<file path="src/rtl/relu_backward.sv">
// ReLU backward stage: LIFO of forward derivative masks gating gradients.
// Optional leaky gating of masked elements with RELU_BWD_LEAKY_EN.
`ifndef N
`define N 16
`endif

module relu_backward #(
    parameter int Size      = 3,
    parameter int Depth     = 4,
    parameter int LeakShift = 3
) (
    input  logic                         clk,
    input  logic                         rst,
    input  logic                         flush,
    input  logic                         fwd_valid,
    output logic                         fwd_ready,
    input  logic [`N-1:0]                fwd_a [0:Size-1],
    input  logic                         bwd_valid,
    output logic                         bwd_ready,
    input  logic [`N-1:0]                bwd_g [0:Size-1],
    output logic                         out_valid,
    input  logic                         out_ready,
    output logic [`N-1:0]                out_g [0:Size-1],
    output logic [$clog2(Depth+1)-1:0]   count
);

    localparam int CW = $clog2(Depth + 1);
    localparam int AW = (Depth > 1) ? $clog2(Depth) : 1;

    logic [Size-1:0] stack [Depth];
    logic [Size-1:0] mask;
    logic [Size-1:0] top;
    logic            push;
    logic            pop;
    logic [CW-1:0]   rd_ptr;
    logic [CW-1:0]   wr_ptr;
    logic [`N-1:0]   gated [Size];

    function automatic logic [`N-1:0] leak(input logic [`N-1:0] g);
        logic [`N-2:0] mag;
        mag = g[`N-2:0] >> LeakShift;
        leak = (mag == '0) ? '0 : {g[`N-1], mag};
    endfunction

    assign bwd_ready = (count != '0) && (!out_valid || out_ready);
    assign pop       = bwd_valid && bwd_ready && !flush;
    assign fwd_ready = (count < CW'(Depth)) || pop;
    assign push      = fwd_valid && fwd_ready && !flush;

    // A simultaneous push replaces the entry being popped.
    assign rd_ptr = count - CW'(1);
    assign wr_ptr = pop ? rd_ptr : count;
    assign top    = stack[rd_ptr[AW-1:0]];

    always_comb begin
        for (int i = 0; i < Size; i++) begin
            mask[i] = !fwd_a[i][`N-1] && (fwd_a[i][`N-2:0] != '0);
        end
    end

    always_comb begin
        for (int i = 0; i < Size; i++) begin
`ifdef RELU_BWD_LEAKY_EN
            gated[i] = top[i] ? bwd_g[i] : leak(bwd_g[i]);
`else
            gated[i] = top[i] ? bwd_g[i] : '0;
`endif
        end
    end

    always_ff @(posedge clk or posedge rst) begin
        if (rst) begin
            for (int i = 0; i < Depth; i++) begin
                stack[i] <= '0;
            end
        end else if (push) begin
            stack[wr_ptr[AW-1:0]] <= mask;
        end
    end

    always_ff @(posedge clk or posedge rst) begin
        if (rst) begin
            count <= '0;
        end else if (flush) begin
            count <= '0;
        end else if (push && !pop) begin
            count <= count + CW'(1);
        end else if (pop && !push) begin
            count <= count - CW'(1);
        end
    end

    always_ff @(posedge clk or posedge rst) begin
        if (rst) begin
            out_valid <= 1'b0;
            for (int i = 0; i < Size; i++) begin
                out_g[i] <= '0;
            end
        end else if (flush) begin
            out_valid <= 1'b0;
            for (int i = 0; i < Size; i++) begin
                out_g[i] <= '0;
            end
        end else if (pop) begin
            out_valid <= 1'b1;
            for (int i = 0; i < Size; i++) begin
                out_g[i] <= gated[i];
            end
        end else if (out_ready) begin
            out_valid <= 1'b0;
        end
    end

endmodule

</file>
<file path="config.mk">
export PLATFORM = asap7
export DESIGN_NAME = relu_backward
export DESIGN_NICKNAME = d
export VERILOG_FILES = /design/src/rtl/relu_backward.sv
export SDC_FILE = /design/constraint.sdc
export NUM_CORES = 1
export LEC_CHECK = 0
export BUFFER_PORTS_ARGS = -buffer_cell BUFx4_ASAP7_75t_R
export CAP_MARGIN = 20
export CORE_ASPECT_RATIO = 1.25
export CORE_MARGIN = 1
export CORE_UTILIZATION = 45
export CORNER = BC
export DETAILED_ROUTE_END_ITERATION = 10
export PLACE_DENSITY = 0.74
export SLEW_MARGIN = 0
export SYNTH_ARGS = -nofsm -noshare
export SYNTH_HDL_FRONTEND = slang
export SYNTH_SLANG_ARGS = --single-unit
</file>
<file path="constraint.sdc">
# times in ps, capacitances in fF
create_clock -name clk -period 460 [get_ports clk]
set_input_delay 46 -clock clk [delete_from_list [all_inputs] [get_ports clk]]
set_output_delay 46 -clock clk [all_outputs]
set_load 0.5 [all_outputs]
</file>
==> run metrics, run 1 <==
status complete, no violations; Rel. slew slack 36.68%; CP cell instances AND3x2, OR4x2, NAND2x1, BUFx4; register area share after synthesis 53.94%; R2R depth 5; CP arrival 235 ps; Num CTS Buffers 9; Via Count 3598; Hold-fix buffers, CTS 0; CTS tree built; RSZ-0062 raised after global routing false; dpl hpwl 844.5 um; drt drc 0; startpoint class of the critical path flip-flop; CTS H-tree depth 3; share of cells above drive strength 1 41.11%; Worst path max stage delay 90 ps; setup_tns 0 ps; first-pass GRT wire length 1719 um; largest net degree at the start of global routing 65; CTS Sinks 64; gr ovfl total 0; Die Wd 10.94 um; Core ar. 98.63 sq um; Worst Hold Depth 2; Clk Latency, worst-skew pair 46 ps; crit path kind flip-flop to output port; Final Max Slew Viols 0; Root Driver BUFx4; skew final 2.570 ps; Net count, final 605; Fin. Hold Viols 0; Mean Syn Cell Area 0.1567 sq um; worst hold-check path type input port to flip-flop; Tot Pwr 0.0007752 W; Max IR drop VDD 3917 uV; DR vias/cell 6.119; final WL 1074 um; CP max stage cell DFFASRHQNx1; Initial DRT Pass Iterations 4; area delta synth->final 47.68%; Routed Antenna Nets 0; Total GRT Usage 9.223%; Min Clock Period, post-route 281.0 ps; CTS resizes 0; GPL Wtd Cong 0.5281; Die Ht 13.18 um; PwrDens 11670 nW/um^2; synth warn 1; DR WL/cell 1.827 um; cell area after synthesis 44.98 sq um; Critical Path End Type output port; CP Max Fanout 20; Leak 32.28 nW; Most used DFF post-synth DFFASRHQNx1; post-CTS setup buffer count 0; top-area cell type share of the netlist area 53.94%; Ant. Diodes 0; Port Buffers 155; library cells used by synthesis 34; vias in the first global route 3625; Worst Path Required 414 ps; Worst-path clk slew 15 ps; largest cells by area after synthesis DFFASRHQNx1 54%, AO22x1 14%, INVx1 6.3%, OA21x2 3.4%, NAND2x1 2.7%; initial core utilization 45.60%; max-cap violations 0; Worst Max-Slew Pin Slew 202.6 ps; fin crit share 61.10%; cell count after synthesis 287; async set-reset flop share out of synthesis 100.0%; num ports 156; Total Die Area 144.2 sq um; DRT iter0 DRCs 123; flops & latches, synth 64; Max clock buf depth 2; Yosys top cell by area DFFASRHQNx1; # setup viols final 0; Peak Freq 3.558 GHz; row count 41; Filler cells 513
[kinds of logic (layout without fill, tap and decap cells)]
logic type / after synthesis / count (layout) / synth area share (%)
xor+xnor: 1 / 1 / 0.3566
buf+inv: 79 / 235 / 9.303
other cells: 1 / 64 / 0.09724
compound gates: 90 / 90 / 24.05
simple gates: 52 / 52 / 12.25
flops: 64 / 64 / 53.94
[critical path: cells and delay by family, from the launching register on]
family	cells	cell delay [ps]
flip-flops	1	90
AND/OR/NAND/NOR	3	79
buffers and inverters	1	19
[stage by stage]
step / setup WS [ps] / hold WS, ps / area [sq um] / util (%) / std cells
final: 179.0 / 16.08 / 66.43 / 67.35 / 588
after global routing: 171.4 / 12.99 / 66.43 / 67.35 / 588
after CTS: 177.9 / 14.71 / 66.43 / 67.35 / 588
after detailed placement: 201.6 / 47.75 / 64.76 / 65.66 / 574
after global placement: 181.9 / 48.08 / 64.62 / 65.51 / 573
after floorplan: 268.1 / 46.99 / 47.73 / - / 350
[report_power, final]
group	leakage [nW]	switching (W)	internal, W
registers	6.77	0.0000400	0.000244
clock network	1.33	0.0000725	0.0000829
logic	24.2	0.000138	0.000198
[flip-flops by register name, indices dropped and copies added, names as in the netlist]
name,count
out_valid,1
out_g,48
count,3
stack,12
[placed cells by master (no fill, tap or decap), types with 2 or more instances in the layout]
cell         synthesis  routed
OR3x1                3       3
BUFx4                0     164
AO21x1               5       5
OA211x2              6       6
AND2x2               4       4
OR4x1                6       6
AO21x2               3       3
AND3x1               2       2
NOR2x2               2       2
DFFASRHQNx1         64      64
NAND2x1             14      14
AND4x1               3       3
TIEHIx1              1      64
OR5x1                7       7
INVx1               65      64
OA21x2              15      15
AOI21x1             10      10
BUFx8                0       2
AO32x1               2       2
AO22x1              48      48
NOR2x1               2       2
[path summary, 6_finish.rpt]
check                      slack [ps]                     to            startpoint
max in group asynchronous         371   stack[8]$_DFFE_PP0P_                   rst
hold reg to reg                    48   out_g[0]$_DFFE_PP0P_  out_g[0]$_DFFE_PP0P_
setup reg to reg                  198  out_g[25]$_DFFE_PP0P_  count[1]$_DFFE_PP0P_
min in group asynchronous          52   out_g[1]$_DFFE_PP0P_                   rst
hold / removal                     16   out_g[6]$_DFFE_PP0P_              bwd_g[6]
setup / recovery                  179              fwd_ready  count[1]$_DFFE_PP0P_
[cell type report]
class,count,area (sq um),share of cell area [%]
Clock buffer,12,1.502,2.261
Clock inverter,2,0.1604,0.2414
Inverter,65,2.858,4.302
Multi-Input combinational cell,143,16.49,24.82
Sequential cell,64,24.26,36.52
Tap cell,82,2.391,3.600
Tie cell,64,2.799,4.214
Timing Repair Buffer,156,15.97,24.03
[synth_stat cells, types with 4 or more instances]
library cell / n
OA21x2: 15
AO21x1: 5
AOI21x1: 10
OA211x2: 6
BUFx2: 6
INVx1: 65
BUFx3: 4
DFFASRHQNx1: 64
AND2x2: 4
NAND2x1: 14
OR4x1: 6
OR5x1: 7
AO22x1: 48
[per-layer routing]
metal	up-vias	global-route usage (%)	wire, um
M1	1356	-	-
M2	1887	19.46	375
M3	265	16.90	490
M4	90	3.945	121
M5	0	5.653	86
M6	0	0	0
M7	-	0	0
Note: power is estimated with default switching activity, not from simulation.
==> run 2: changes to the inputs <==
==> constraint.sdc (replaced) <==
# times in ps, capacitances in fF
create_clock -name clk -period 293 [get_ports clk]
set_input_delay 29.3 -clock clk [delete_from_list [all_inputs] [get_ports clk]]
set_output_delay 29.3 -clock clk [all_outputs]
set_load 0.5 [all_outputs]
==> run 2 against run 1 <==
Non-clock buffer count grew 49; routed wire length up 6.7%; largest cell class unchanged; cell count rose by 8.7%; first-iteration DRC count decreased by 11%; total power grew 62%; hold slack got worse by 6.3 ps; clock power up 72%; critical path depth stayed put.
==> run metrics, run 2 (same netlist as run 1, synthesis figures left out) <==
Total Die Area 144.2 sq um (unchanged); Port Buffers 155 (unchanged); Num CTS Buffers 9 (unchanged); design area 70.16 sq um (+5.6%); Worst Max-Slew Pin Slew 203.3 ps (+0.6892 ps); Rel. slew slack 36.47% (-0.22 points); DR WL/cell 1.793 um (-1.8%); final WL 1146 um (+6.7%); worst hold-check path type input port to flip-flop; DR vias/cell 6.080 (-0.64%); CTS H-tree depth 3 (unchanged); Peak Freq 4.091 GHz; setup_tns 0 ps (unchanged); Total GRT Usage 9.883% (+0.66 points); initial core utilization 45.60% (unchanged); post-CTS setup buffer count 0 (unchanged); Hold EP out_valid$_DFFE_PP0P_; num ports 156 (unchanged); Root Driver BUFx4; Net count, final 654 (+8.1%); DRT iter0 DRCs 109 (-11%); Min Clock Period, post-route 244.4 ps; fin crit share 83.43%; RSZ-0062 raised after global routing false; Routed Antenna Nets 0 (unchanged); drt drc 0 (unchanged); skew final 2.867 ps (+0.2966 ps); vias in the first global route 3837 (+5.8%); row count 41 (unchanged); startpoint class of the critical path flip-flop; crit path kind flip-flop to output port; Max clock buf depth 2 (unchanged); M4 wire length 123 um (+1.7%); Worst-path clk slew 16 ps (about the same); most common cell after layout, fill and taps aside BUFx4; CP Max Fanout 13 (-35%); PwrDens 17910 nW/um^2 (+54%); Filler cells 485 (-5.5%); Die Ht 13.18 um (unchanged); Reg2Reg Setup Slack 58 ps (-140 ps); Max IR drop VDD 6599 uV (+68%); Initial DRT Pass Iterations 2 (-2); most frequent cells in the layout 164 x BUFx4, 64 x INVx1, 64 x DFFASRHQNx1, 64 x TIEHIx1, 51 x BUFx2; CTS tree built; GPL Wtd Cong 0.5323 (+0.80%); CP arrival 215 ps (-20 ps); worst reg2reg startpoint count[0]$_DFFE_PP0P_; Ant. Diodes 0 (unchanged); Placed Area 64.79 sq um (about the same); M3 WL 540 um (+10%); first-pass GRT wire length 1838 um (+6.9%); Worst Hold Depth 3 (+1); max-cap violations 0 (unchanged); status complete, no violations; dpl hpwl 846.3 um (+0.21%); max FFs per register 48 (unchanged); Reg2Reg Capture Point out_g[7]$_DFFE_PP0P_; area delta synth->final 55.98%; Die Wd 10.94 um (unchanged); Core ar. 98.63 sq um (unchanged); gr ovfl total 0 (unchanged); CTS Sinks 64 (unchanged); share of cells above drive strength 1 46.50% (+5.4 points); Worst Path Required 264 ps (-150 ps); Critical Path End Type output port; hold_sp out_ready; largest net degree at the start of global routing 65 (unchanged); Leak 34.59 nW (+7.2%); Fin. Hold Viols 0 (unchanged); Largest regs out_g: 48 flops, stack: 12 flops, count: 3 flops; wire length on M2 400 um (+6.7%); R2R depth 5 (unchanged); Clk Latency, worst-skew pair 46 ps (about the same); Via Count 3885 (+8.0%); # setup viols final 0 (unchanged); Biggest register out_g; Final Max Slew Viols 0 (unchanged)
[run 2: cell types whose count changed in the layout (fill, tap and decap cells not counted)]
cell / delta
BUFx8: -1
BUFx6f: -1
BUFx3: +2
INVx3: -1
BUFx12: +1
BUFx2: +51
[run 2: per-layer routing]
| metal | vias up | part of all wire, % | global-route usage [%] |
|---|---|---|---|
| M1 | 1456 | - | - |
| M7 | - | 0 | 0 |
| M4 | 86 | 11 | 3.917 |
| M5 | 0 | 7.2 | 5.257 |
| M3 | 280 | 47 | 18.70 |
| M2 | 2063 | 35 | 21.15 |
| M6 | 0 | 0 | 0 |
[run 2: how the worst max path moves through the flow]
stage | start | to | slack, ps | cells after the start
after floorplan | count[1]$_DFFE_PP0P_ | stack[6]$_DFFE_PP0P_ | 101 | 6
after global placement | count[0]$_DFFE_PP0P_ | out_g[25]$_DFFE_PP0P_ | 72 | 5
after detailed placement | count[0]$_DFFE_PP0P_ | out_g[19]$_DFFE_PP0P_ | 67 | 5
after CTS | count[0]$_DFFE_PP0P_ | fwd_ready | 48 | 4
after global routing | count[0]$_DFFE_PP0P_ | fwd_ready | 41 | 4
final | count[0]$_DFFE_PP0P_ | fwd_ready | 49 | 4
[run 2: worst max-delay path: stages (launching register included)]
cell and delay (ps):
DFFASRHQNx1 74, AND3x2 25, OR4x2 38, NAND2x1 11
BUFx4 19
[run 2: report_power, final]
part           internal, W  switching, W
Sequential        0.000383     0.0000552
Combinational     0.000320      0.000231
Clock             0.000149      0.000118
[run 2: layout make-up]
type / instances / area, sq um / area share, %
inverter: 65 / 2.858 / 4.073
clock inverter: 1 / 0.08748 / 0.1247
tie: 64 / 2.799 / 3.990
clock buffer: 15 / 1.779 / 2.535
multi-input combinational: 143 / 16.49 / 23.50
sequential: 64 / 24.26 / 34.58
timing repair buffer: 205 / 19.49 / 27.78
tap: 82 / 2.391 / 3.408
[run 2: through the flow]
| step | setup WS [ps] | util (%) | hold slack (ps) | instances | total power, W |
|---|---|---|---|---|---|
| after global placement | 72.37 | 65.69 | 48.09 | 575 | 0.0009750 |
| after global routing | 40.83 | 71.13 | 7.407 | 639 | 0.001300 |
| after detailed placement | 67.40 | 65.69 | 47.76 | 575 | 0.0009799 |
| final | 48.55 | 71.13 | 9.736 | 639 | 0.001257 |
| after CTS | 47.91 | 70.91 | 0.2525 | 636 | 0.001257 |
| after floorplan | 101.1 | - | 31.25 | 350 | 0.0007993 |
[run 2: repair_timing]
action / 4_1_cts / 5_1_grt
endpoints found under the hold margin: 45 / 3
endpoints found under the setup margin: 0 / 0
gates resized for setup: 0 / 0
hold buffers: 45 / 3
